### src/rtl/imem_loader_pkg.sv
// Shared types and sizing for the instruction-memory loader.
package imem_loader_pkg;

    localparam int unsigned IMEM_DEPTH  = 512;
    localparam int unsigned IMEM_ADDR_W = 9;

    typedef enum logic [1:0] {
        StIdle  = 2'd0,
        StLoad  = 2'd1,
        StFlush = 2'd2,
        StDone  = 2'd3
    } state_e;

endpackage

### src/rtl/imem_loader_byte_word_packer.sv
// Packs accepted bytes little-endian into 32-bit words; emits a one-cycle word_valid
// the cycle after the fourth byte of a word is accepted.
module byte_word_packer (
    input  logic        clk,
    input  logic        rst,
    input  logic        clear,
    input  logic        in_valid,
    input  logic [7:0]  in_data,
    output logic        byte_last,
    output logic        word_valid,
    output logic [31:0] word
);

    logic [1:0]  cnt_q, cnt_d;
    logic [31:0] word_q, word_d;
    logic        valid_q, valid_d;

    assign byte_last = in_valid && (cnt_q == 2'd3);

    always_comb begin
        cnt_d   = cnt_q;
        word_d  = word_q;
        valid_d = 1'b0;
        // A clear discards any partial word, including a byte arriving in the same cycle.
        if (clear) begin
            cnt_d = 2'd0;
        end else if (in_valid) begin
            word_d  = {in_data, word_q[31:8]};
            cnt_d   = cnt_q + 2'd1;
            valid_d = (cnt_q == 2'd3);
        end
    end

    always_ff @(posedge clk or posedge rst) begin
        if (rst) begin
            cnt_q   <= 2'd0;
            word_q  <= 32'd0;
            valid_q <= 1'b0;
        end else begin
            cnt_q   <= cnt_d;
            word_q  <= word_d;
            valid_q <= valid_d;
        end
    end

    assign word_valid = valid_q;
    assign word       = word_q;

endmodule

### src/rtl/imem_loader.sv
// Streams a host byte program into the Icache write port and holds the core in reset
// until the whole program has been written.
module imem_loader
    import imem_loader_pkg::*;
#(
    parameter int unsigned ADDR_W = IMEM_ADDR_W,
    parameter int unsigned DEPTH  = IMEM_DEPTH
) (
    input  logic              clk,
    input  logic              rst,
    input  logic              start,
    input  logic [ADDR_W:0]   len_words,
    input  logic              abort,
    input  logic              s_valid,
    input  logic [7:0]        s_data,
    output logic              s_ready,
    output logic              imem_we,
    output logic [ADDR_W-1:0] imem_addr,
    output logic [31:0]       imem_din,
    output logic              core_hold,
    output logic              busy,
    output logic              done,
    output logic              err,
    output logic [31:0]       checksum
);

    localparam logic [ADDR_W:0] DepthL = (ADDR_W + 1)'(DEPTH);
    localparam logic [ADDR_W:0] OneL   = (ADDR_W + 1)'(1);

    state_e              state_q, state_d;
    logic [ADDR_W:0]     len_q, len_d;
    logic [ADDR_W-1:0]   addr_q, addr_d;
    logic [31:0]         checksum_q, checksum_d;
    logic                err_q, err_d;

    logic        active, abort_act, start_act, len_ok, start_go;
    logic        accept, byte_last, word_valid, last_word;
    logic [31:0] word;

    assign active    = (state_q == StLoad) || (state_q == StFlush);
    assign abort_act = abort && active;
    assign start_act = start && !active;
    assign len_ok    = (len_words != '0) && (len_words <= DepthL);
    assign start_go  = start_act && len_ok;
    assign accept    = s_valid && s_ready;
    // addr_q has already advanced past every earlier word by the time byte 3 arrives.
    assign last_word = (({1'b0, addr_q} + OneL) == len_q);

    byte_word_packer u_packer (
        .clk        (clk),
        .rst        (rst),
        .clear      (start_go || abort_act),
        .in_valid   (accept),
        .in_data    (s_data),
        .byte_last  (byte_last),
        .word_valid (word_valid),
        .word       (word)
    );

    always_ff @(posedge clk or posedge rst) begin
        if (rst) begin
            state_q <= StIdle;
        end else begin
            state_q <= state_d;
        end
    end

    always_comb begin
        state_d = state_q;
        unique case (state_q)
            StIdle, StDone: begin
                if (start_act) state_d = len_ok ? StLoad : StIdle;
            end
            StLoad: begin
                if (abort) state_d = StIdle;
                else if (byte_last && last_word) state_d = StFlush;
            end
            StFlush: state_d = abort ? StIdle : StDone;
            default: state_d = StIdle;
        endcase
    end

    always_comb begin
        s_ready   = (state_q == StLoad);
        busy      = active;
        done      = (state_q == StDone);
        core_hold = (state_q != StDone);
    end

    always_comb begin
        len_d      = len_q;
        addr_d     = addr_q;
        checksum_d = checksum_q;
        err_d      = err_q;
        if (word_valid) begin
            checksum_d = checksum_q + word;
            // The final write happens in FLUSH; holding the index there prevents a wrap.
            if (state_q == StLoad) addr_d = addr_q + 1'b1;
        end
        if (abort_act) err_d = 1'b1;
        if (start_act) begin
            if (len_ok) begin
                len_d      = len_words;
                addr_d     = '0;
                checksum_d = '0;
                err_d      = 1'b0;
            end else begin
                err_d = 1'b1;
            end
        end
    end

    always_ff @(posedge clk or posedge rst) begin
        if (rst) begin
            len_q      <= '0;
            addr_q     <= '0;
            checksum_q <= '0;
            err_q      <= 1'b0;
        end else begin
            len_q      <= len_d;
            addr_q     <= addr_d;
            checksum_q <= checksum_d;
            err_q      <= err_d;
        end
    end

    assign imem_we   = word_valid;
    assign imem_addr = addr_q;
    assign imem_din  = word;
    assign err       = err_q;
    assign checksum  = checksum_q;

endmodule

### config.mk
export PLATFORM = ihp-sg13g2
export DESIGN_NAME = imem_loader
export DESIGN_NICKNAME = d
export VERILOG_FILES = /design/src/rtl/imem_loader_pkg.sv /design/src/rtl/imem_loader_byte_word_packer.sv /design/src/rtl/imem_loader.sv
export SDC_FILE = /design/constraint.sdc
export NUM_CORES = 1
export LEC_CHECK = 0
export BUFFER_PORTS_ARGS = -buffer_cell sg13g2_buf_1
export CORE_ASPECT_RATIO = 0.75
export CORE_UTILIZATION = 50
export DETAILED_ROUTE_END_ITERATION = 10
export GPL_ROUTABILITY_DRIVEN = 0
export PLACE_DENSITY = 0.75
export SLEW_MARGIN = 10
export SYNTH_ARGS = -nofsm -noshare
export SYNTH_HDL_FRONTEND = slang
export SYNTH_SLANG_ARGS = --single-unit
### constraint.sdc
create_clock -name clk -period 2.1 [get_ports clk]
set_input_delay 0.315 -clock clk [delete_from_list [all_inputs] [get_ports clk]]
set_output_delay 0.315 -clock clk [all_outputs]
set_load 0.1 [all_outputs]
==> flow_summary.toml, run 1 <==
[synthesis]
netlist_area_sq_um = 10100
synth-seq-cells = 89
synthCells = 645
synth_nets = 668
post_synth.cell_area_avg_sq_um = 15.7
ys_warn_count = 1
seq_area_frac_synth_pct = 43.1
yosysUniqueCellTypes = 34

[floorplanning]
dieArea_sq_um = 31500
row_count = 32
initial_core_util_pct = 51.1
io_pins = 102
die_y_microns = 158
coreArea_sq_um = 19800
nWellTaps = 0
fp.dieW_microns = 199

[worst_setup_path]
worstPathCellList = "a21oi_2, o21ai_1, or2_1, a221oi_1, o21ai_1, buf_2, buf_1, buf_8, a21oi_2, o21ai_1, o21ai_1, nand3_1, a21oi_1, xor2_1, or3_1, a21oi_1"
path_common_cell = "o21ai_1"
critical_path.endpoint_type = "register"
slowest_stage = "a221oi_1"
path_class = "register to register"
required_ps = 2260
cp_max_fo = 5
rr_worst_depth = 16
cp_slowest_stage_delay_ps = 220
critical_path.top_delay_family = "compound AO/OA/AOI/OAI gates"
r2r_end = "checksum[21]"
cp-start-kind = "register"
r2r_slack_ps = -90
crit_buf_inv = 3
worst_ep_arrival_time_ps = 2350
reg2reg_from = "u_packer.word[2]"

[clock_network]
htree_num_levels = 4
clock_latency_ps = 300
root_buffer = "buf_8"
cts_buffers = 17
ctsHoldBuffers = 0
clk_path_buf_depth = 2
cts_tree = "done"
clock_sinks = 89
cts.reportedPaths.clkPinSlew_ps = 30

[timing]
finalCritPeriodShare_pct = 104
slew_headroom_pct = 82.2
rsz0062_at_grt = "true"
slew_viol_final = 0
setup_viol = 8
min_period_ps = 2190
fmax_ghz = 0.457
fin_ws_ps = -90.4
finalHoldViolations = 0
skew_ps = 14.0
worstMarginPinSlew_ps = 446
drv_fanout = 1

[global_routing]
grt-ovfl-total = 0
grt_pass1_vias = 5109
grt_pass1_wl_mm = 34.0
antenna_found_initial = 0
grt_start_max_net_pins = 17
grtUsageTotal_pct = 9.35

[route]
drc = 0
postRouteAntennaNets = 0
vias = 4990
drt-initial-drc-count = 268
viasPerCell = 5.92
drt-total-wl_mm = 21.5
drtPass1Iterations = 4
routedWlPerCell_microns = 25.4

[pwr]
irDropWorstVdd_mv = 9.63
p_leak_uw = 0.548
powerDensity_nw_per_um2 = 662
finalPower_uw = 8060

[cells_and_area]
layout_commonest_cell = "buf_1"
mostFrequentLayoutCells = "buf_1 (208), nor2_1 (89), dfrbpq_1 (83)"
area_growth_pct = 20.3
antenna_cells = 0
fin_nets = 861
drive_gt1_share_pct = 7.83
stdcell_area_sq_um = 12200

[status]
status = "finished, violations left"
violations = "max-fanout violations, negative setup slack"

[job]
cap_violations = 0

[hold_path]
min_path_cells = 3
holdCritStartpoint = "s_data[6]"
holdPathEnd = "u_packer.word[30]"
holdCritPathClass = "input port to register"

[place]
dp_hpwl_mm = 17.0
numPortBuffers = 101
placed_cell_area_sq_um = 11100
worst max-delay path by stage:
stage                          start           end  depth (start not counted)
CTS                 u_packer.word[1]  checksum[30]                         16
detailed placement  u_packer.word[1]  checksum[31]                         13
finish              u_packer.word[2]  checksum[21]                         16
floorplan           u_packer.word[8]  checksum[31]                         14
global route        u_packer.word[1]  checksum[31]                         15
global placement         checksum[2]  checksum[31]                         13
worst reg2reg max path: cells and delay by family, from the launching register on:
family	cells	stage delay, ps
and+or+nand+nor	3	420
buffers and inverters	3	270
DFF	1	210
xor gates and xnor gates	1	110
AOI/OAI and AO/OA	9	1040
report_power, final:
part	internal, uW	total [uW]	switching [uW]
Clock	1150	1680	532
Sequential	2960	3290	333
Combinational	862	3080	2220
Total	4970	8060	3080
per-stage QoR:
step	util [%]	hold slack (ps)	worst slack [ps]	TNS (ps)	instances
finish	61.5	182	-90.4	-408	843
global route	61.5	169	-282	-2480	843
CTS	60.7	166	-80.5	-279	835
detailed placement	56.1	308	-175	-715	801
global placement	56.1	295	-61.8	-129	801
floorplan	-	285	-400	-2230	645
state kept, by name, summed over array words and instances, names as in the netlist:
name,cells
err,1
len_q,10
u_packer.word,32
u_packer.cnt_q,2
imem_addr,9
checksum,32
state_q,2
u_packer.word_valid,1
Yosys cell counts (all sizes together):
cell type | count | area share, %
nor2 | 94 | 6.7
a21o | 11 | 1.4
nand3 | 31 | 2.8
mux2 | 36 | 6.5
or4 | 1 | 0.16
buf | 46 | 5.2
and4 | 1 | 0.14
nand3b | 6 | 0.75
inv | 28 | 1.5
dfrbpq | 89 | 43
xnor2 | 48 | 6.9
nor3 | 20 | 1.8
and3 | 6 | 0.75
nor2b | 9 | 0.81
o21ai | 43 | 3.9
xor2 | 29 | 4.2
a22oi | 6 | 0.64
and2 | 15 | 1.3
nor4 | 9 | 1.1
a221oi | 9 | 1.3
nand2 | 50 | 3.6
or2 | 8 | 0.75
nand2b | 7 | 0.63
or3 | 4 | 0.52
a21oi | 34 | 3.1
nand4 | 5 | 0.54
timing repair:
action,CTS,global route
gates resized for setup,10,23
endpoints found under the setup margin,8,15
setup buffers,11,12
pin swaps,13,24
cell families (layout without fill, tap and decap cells):
| kind of cell | Yosys count | after routing | share of synthesized area [%] |
|---|---|---|---|
| muxes | 36 | 36 | 6.47 |
| DFF | 89 | 89 | 43.1 |
| and+or+nand+nor | 266 | 266 | 22.4 |
| buffers and inverters | 74 | 272 | 6.73 |
| xor gates and xnor gates | 77 | 77 | 11.0 |
| AOI/OAI and AO/OA | 103 | 103 | 10.3 |
layer usage:
layer	vias to the layer above	routed length [microns]	global-route usage [%]
Metal1	2622	-	-
Metal2	2270	11400	23.6
Metal3	98	9530	14.8
Metal4	0	567	0.0725
Metal5	-	0	0
final cells by class:
| class | count | area [sq um] |
|---|---|---|
| fillers | 1043 | 7630 |
| clock buffers | 17 | 749 |
| flip-flops and latches | 89 | 4370 |
| inverters | 28 | 152 |
| clock inverters | 7 | 38.1 |
| repair buffers | 220 | 1650 |
| multi-input cells | 482 | 5210 |
Power figures use the tool's default switching activity.
==> inputs of run 2 (changes only) <==
--- a/config.mk
+++ b/config.mk
@@ -10,6 +10,7 @@
 export CORE_UTILIZATION = 50
 export DETAILED_ROUTE_END_ITERATION = 10
 export GPL_ROUTABILITY_DRIVEN = 0
+export GPL_TIMING_DRIVEN = 0
 export PLACE_DENSITY = 0.75
 export SLEW_MARGIN = 10
 export SYNTH_ARGS = -nofsm -noshare
==> run 2 against run 1 <==
Net effect:
- the run still ends with max-fanout violations, negative setup slack unresolved
- critical path type unchanged
- worst hold slack better by 2.9 ps
- largest cell class unchanged
- sequential power hardly changed
- largest power group unchanged
- critical endpoint is now checksum[30]
- setup slack worse by 230 ps
- cell area is 3.1% higher
- sequential share of layout area is 0.84 points lower
- non-clock buffer count is 19 higher
- clock skew is 3.8 ps lower
- first-iteration DRC count is 66% higher
==> flow_summary.toml, run 2 (synthesis results as in run 1) <==
[timing]
slew_viol_final = 0
drv_fanout = 1
finalHoldViolations = 0
fmax_ghz = 0.413
fin_ws_ps = -319
min_period_ps = 2420
rsz0062_at_grt = "true"
skew_ps = 10.1
finalCritPeriodShare_pct = 115
worstMarginPinSlew_ps = 456
slew_headroom_pct = 81.8
setup_viol = 11

[job]
cap_violations = 0

[status]
status = "finished, violations left"
violations = "max-fanout violations, negative setup slack"

[place]
dp_hpwl_mm = 17.7
numPortBuffers = 101
placed_cell_area_sq_um = 11100

[floorplanning]
initial_core_util_pct = 51.1
nWellTaps = 0
io_pins = 102
row_count = 32
dieArea_sq_um = 31500
coreArea_sq_um = 19800
die_y_microns = 158
fp.dieW_microns = 199

[worst_setup_path]
worstPathCellList = "a21oi_2, o21ai_1, or2_1, a221oi_1, buf_2, o21ai_1, buf_1, buf_1, a22oi_1, buf_1, and2_1, a221oi_1, buf_2, nor3_2, a21o_1, nand4_1, xnor2_1, nor2_1"
required_ps = 2260
slowest_stage = "dfrbpq_2"
reg2reg_from = "u_packer.word[2]"
cp_max_fo = 5
crit_path_start = "u_packer.word[2]"
path_class = "register to register"
cp-start-kind = "register"
critical_path.endpoint_type = "register"
path_common_cell = "buf_1"
worst_ep_arrival_time_ps = 2580
cp_slowest_stage_delay_ps = 210

[pwr]
irDropWorstVdd_mv = 9.39
finalPower_uw = 8260
powerDensity_nw_per_um2 = 658
p_leak_uw = 0.533

[cells_and_area]
antenna_cells = 0
mostFrequentLayoutCells = "buf_1 (205), nor2_1 (87), dfrbpq_1 (65)"
fin_nets = 880
drive_gt1_share_pct = 12.9
layout_commonest_cell = "buf_1"
seq_area_sq_um = 4400
multi_input_area_sq_um = 5250
nFillCells = 1007
stdcell_area_sq_um = 12600
area_growth_pct = 24.0
fin_util_pct = 63.4

[clock_network]
clk_path_buf_depth = 2
cts_tree = "done"
clock_sinks = 89
ctsHoldBuffers = 0
clock_latency_ps = 300
htree_num_levels = 4
cts.reportedPaths.clkPinSlew_ps = 30
cts_buffers = 17
root_buffer = "buf_8"

[hold_path]
holdCritPathClass = "input port to register"
holdCritStartpoint = "s_data[2]"

[route]
postRouteAntennaNets = 0
viasPerCell = 6.23
drt-total-wl_mm = 23.9
drc = 0
routedWlPerCell_microns = 27.7
drtPass1Iterations = 5
drt-initial-drc-count = 445
vias = 5372

[global_routing]
grt_pass1_vias = 5301
grt-ovfl-total = 0
grtUsageTotal_pct = 10.2
grt_start_max_net_pins = 17
grt_pass1_wl_mm = 36.8
antenna_found_initial = 0
-- run 2: cell types whose count changed in the layout (fill, tap and decap cells not counted), moves of 3 or more --
cell	change
a21oi_1	-3
a21oi_2	+3
buf_1	-3
buf_2	+8
buf_4	+8
buf_8	+6
dfrbpq_1	-18
dfrbpq_2	+18
nor4_1	-3
nor4_2	+3
-- run 2: layout make-up --
class                      instances  area share [%]
multi-input combinational        482            41.8
sequential                        89            35.1
timing repair buffer             201            12.0
clock buffer                      17            5.97
buffer                            38            3.61
inverter                          28            1.21
clock inverter                     7           0.304
-- run 2: worst max-delay path, delay by kind of cell, from the launching register on --
family	cells	cell delay, ps
buffers and inverters	5	530
flip-flops	1	210
XOR/XNOR	1	140
AND/OR/NAND/NOR	5	630
AO/OA/AOI/OAI	7	790
-- run 2: final timing paths --
kind / end / slack (ps) / cells after the start
min in group asynchronous: u_packer.word[1] / 470 / 3
min: u_packer.word[26] / 180 / 3
max in group asynchronous: u_packer.word[7] / 1050 / 5
max reg2reg: checksum[30] / -320 / 18
min reg2reg: err / 310 / 2
max: checksum[30] / -320 / 18
-- run 2: metal layers --
layer	GRT usage [%]	up-vias	wire, microns
Metal1	-	2662	-
Metal2	25.8	2479	12100
Metal3	15.9	229	10500
Metal4	0.421	2	1230
Metal5	0	-	8
-- run 2: through the flow --
step           std cells  hold slack, ps  worst slack, ps  setup TNS [ps]
2_1_floorplan        645             285             -400           -2230
3_3_place_gp         746             294             -657          -57950
3_5_place_dp         777             303             -617           -8970
4_1_cts              846             168             -192            -712
5_1_grt              862             174             -494           -3920
6_report             862             185             -319           -1550
-- run 2: repair_timing --
item,CTS,global route
cloned,0,0
endpoints found under the setup margin,13,43
pin swaps,23,45
setup buffers,51,28
gates resized for setup,30,33
-- run 2: power by group --
group          switching (uW)  internal [uW]
Clock                     551           1150
Sequential                327           2980
Combinational            2290            960
Total                    3170           5090
==> inputs of run 3 (changes only) <==
--- a/config.mk
+++ b/config.mk
@@ -6,12 +6,14 @@
 export NUM_CORES = 1
 export LEC_CHECK = 0
 export BUFFER_PORTS_ARGS = -buffer_cell sg13g2_buf_1
+export CELL_PAD_IN_SITES_DETAIL_PLACEMENT = 0
+export CELL_PAD_IN_SITES_GLOBAL_PLACEMENT = 1
 export CORE_ASPECT_RATIO = 0.75
-export CORE_UTILIZATION = 50
+export CORE_UTILIZATION = 41
 export DETAILED_ROUTE_END_ITERATION = 10
 export GPL_ROUTABILITY_DRIVEN = 0
 export GPL_TIMING_DRIVEN = 0
-export PLACE_DENSITY = 0.75
+export PLACE_DENSITY_LB_ADDON = 0.05
 export SLEW_MARGIN = 10
 export SYNTH_ARGS = -nofsm -noshare
 export SYNTH_HDL_FRONTEND = slang
==> run 3 against run 2 <==
Net effect:
- the flow still finishes with violations (max-fanout violations, negative setup slack)
- clock skew shrank 2.5 ps
- sequential cell count unchanged
- die area up 17%
- total power down 0.47%
- largest power group unchanged
- sequential power is essentially flat
- count of clock-buffer cells in the layout is the same
- register-to-register slack better by 120 ps
- utilization is 11 points lower
- global-route usage decreased by 1.6 points
==> flow_summary.toml, run 3 (synthesis results as in run 1) <==
[route]
viasPerCell = 5.97
drt-total-wl_mm = 23.7
drt-initial-drc-count = 246
postRouteAntennaNets = 0
drc = 0
vias = 5060
routedWlPerCell_microns = 27.9
drtPass1Iterations = 4

[worst_setup_path]
path_common_cell = "a221oi_1"
r2r_slack_ps = -200
critical_path.endpoint_type = "register"
worst_ep_arrival_time_ps = 2470
slowest_stage = "or4_2"
cp_slowest_stage_delay_ps = 220
cp-start-kind = "register"
r2r_end = "checksum[30]"
required_ps = 2270
path_class = "register to register"
worstPathCellList = "and2_1, or4_2, a221oi_1, a221oi_1, buf_2, o21ai_1, buf_1, a22oi_1, buf_2, buf_8, and2_1, a221oi_1, buf_1, nor3_2, o21ai_1, nand4_1, xnor2_1, nor2_2"
cp_max_fo = 4
rr_worst_depth = 18
reg2reg_from = "checksum[8]"

[floorplanning]
coreArea_sq_um = 23900
io_pins = 102
fp.dieW_microns = 216
die_y_microns = 171
nWellTaps = 0
initial_core_util_pct = 42.3
dieArea_sq_um = 37000
row_count = 35

[clock_network]
cts_tree = "done"
cts_buffers = 17
clock_latency_ps = 300
clock_sinks = 89
root_buffer = "buf_8"
ctsHoldBuffers = 0
htree_num_levels = 4
clk_path_buf_depth = 2
cts.reportedPaths.clkPinSlew_ps = 30

[pwr]
finalPower_uw = 8220
p_leak_uw = 0.782
powerDensity_nw_per_um2 = 661
irDropWorstVdd_mv = 13.2

[timing]
fin_ws_ps = -196
worstMarginPinSlew_ps = 454
slew_headroom_pct = 81.9
finalCritPeriodShare_pct = 109
drv_fanout = 1
slew_viol_final = 0
setup_viol = 7
rsz0062_at_grt = "true"
skew_ps = 7.59
finalSetupTns_ps = -638
fmax_ghz = 0.435
min_period_ps = 2300
finalHoldViolations = 0

[cells_and_area]
fin_nets = 865
mostFrequentLayoutCells = "buf_1 (191), nor2_1 (90), dfrbpq_1 (66)"
drive_gt1_share_pct = 11.7
stdcell_area_sq_um = 12400
area_growth_pct = 23.0
nFillCells = 1418
fin_util_pct = 52.0
layout_commonest_cell = "buf_1"
antenna_cells = 0

[status]
status = "finished, violations left"
violations = "max-fanout violations, negative setup slack"

[hold_path]
min_path_cells = 3
holdCritStartpoint = "s_data[0]"
holdCritPathClass = "input port to register"
holdPathEnd = "u_packer.word[24]"

[place]
post-place-ws_ps = -716
placed_cell_area_sq_um = 11100
dp_hpwl_mm = 17.8
numPortBuffers = 101

[global_routing]
grt_use_metal4_pct = 0.0737
antenna_found_initial = 0
grtUsagemetal2_pct = 20.7
grt-busiest-layer = "Metal2"
grt_pass1_vias = 5232
grt_use_metal3_pct = 14.4
grtUsageTotal_pct = 8.61
grt_pass1_wl_mm = 36.2
grt_start_max_net_pins = 17
grt-ovfl-total = 0

[job]
cap_violations = 0
==> run 3: how the worst max path moves through the flow <==
| stage | startpoint | to | slack [ps] | cells after the start |
|---|---|---|---|---|
| floorplan | u_packer.word[8] | checksum[31] | -400 | 14 |
| global placement | rst | checksum[2] | -740 | 2 |
| detailed placement | u_packer.word[2] | checksum[31] | -720 | 14 |
| CTS | u_packer.word[14] | checksum[31] | -190 | 16 |
| global route | u_packer.word[14] | checksum[31] | -370 | 16 |
| finish | checksum[8] | checksum[30] | -200 | 18 |
==> run 3: power by group <==
group | total, uW | internal, uW | switching, uW
sequential | 3300 | 2980 | 321
combinational | 3210 | 955 | 2250
clock | 1710 | 1150 | 559
==> run 3: repair_timing <==
| item | 4_1_cts | 5_1_grt |
|---|---|---|
| gates cloned | 0 | 0 |
| pin swaps | 27 | 29 |
| setup buffers | 37 | 15 |
| gates resized for setup | 31 | 25 |
| setup endpoints to repair | 13 | 41 |
==> run 3: critical path: cells and delay by family, from the launching register on <==
family	cells	cell delay, ps
AO/OA/AOI/OAI	6	620
XOR/XNOR	1	140
buffers and inverters	5	540
flip-flops	1	200
AND/OR/NAND/NOR	6	670
==> run 3: layout make-up <==
type / instances / area [sq um] / area share (%)
Buffer: 39 / 472 / 3.79
Clock buffer: 17 / 749 / 6.02
Clock inverter: 7 / 38.1 / 0.306
Inverter: 28 / 152 / 1.23
Multi-Input combinational cell: 482 / 5200 / 41.8
Sequential cell: 89 / 4400 / 35.4
Timing Repair Buffer: 185 / 1430 / 11.5
==> run 3: layer usage <==
metal / vias to the layer above / wire length (microns)
Metal5: - / 0
Metal4: 0 / 502
Metal3: 105 / 11100
Metal2: 2315 / 12100
Metal1: 2640 / -
==> run 3: per-stage QoR <==
step,hold WS (ps),cells
detailed placement,295,778
floorplan,285,645
finish,174,847
global placement,290,746
CTS,168,832
global route,169,847
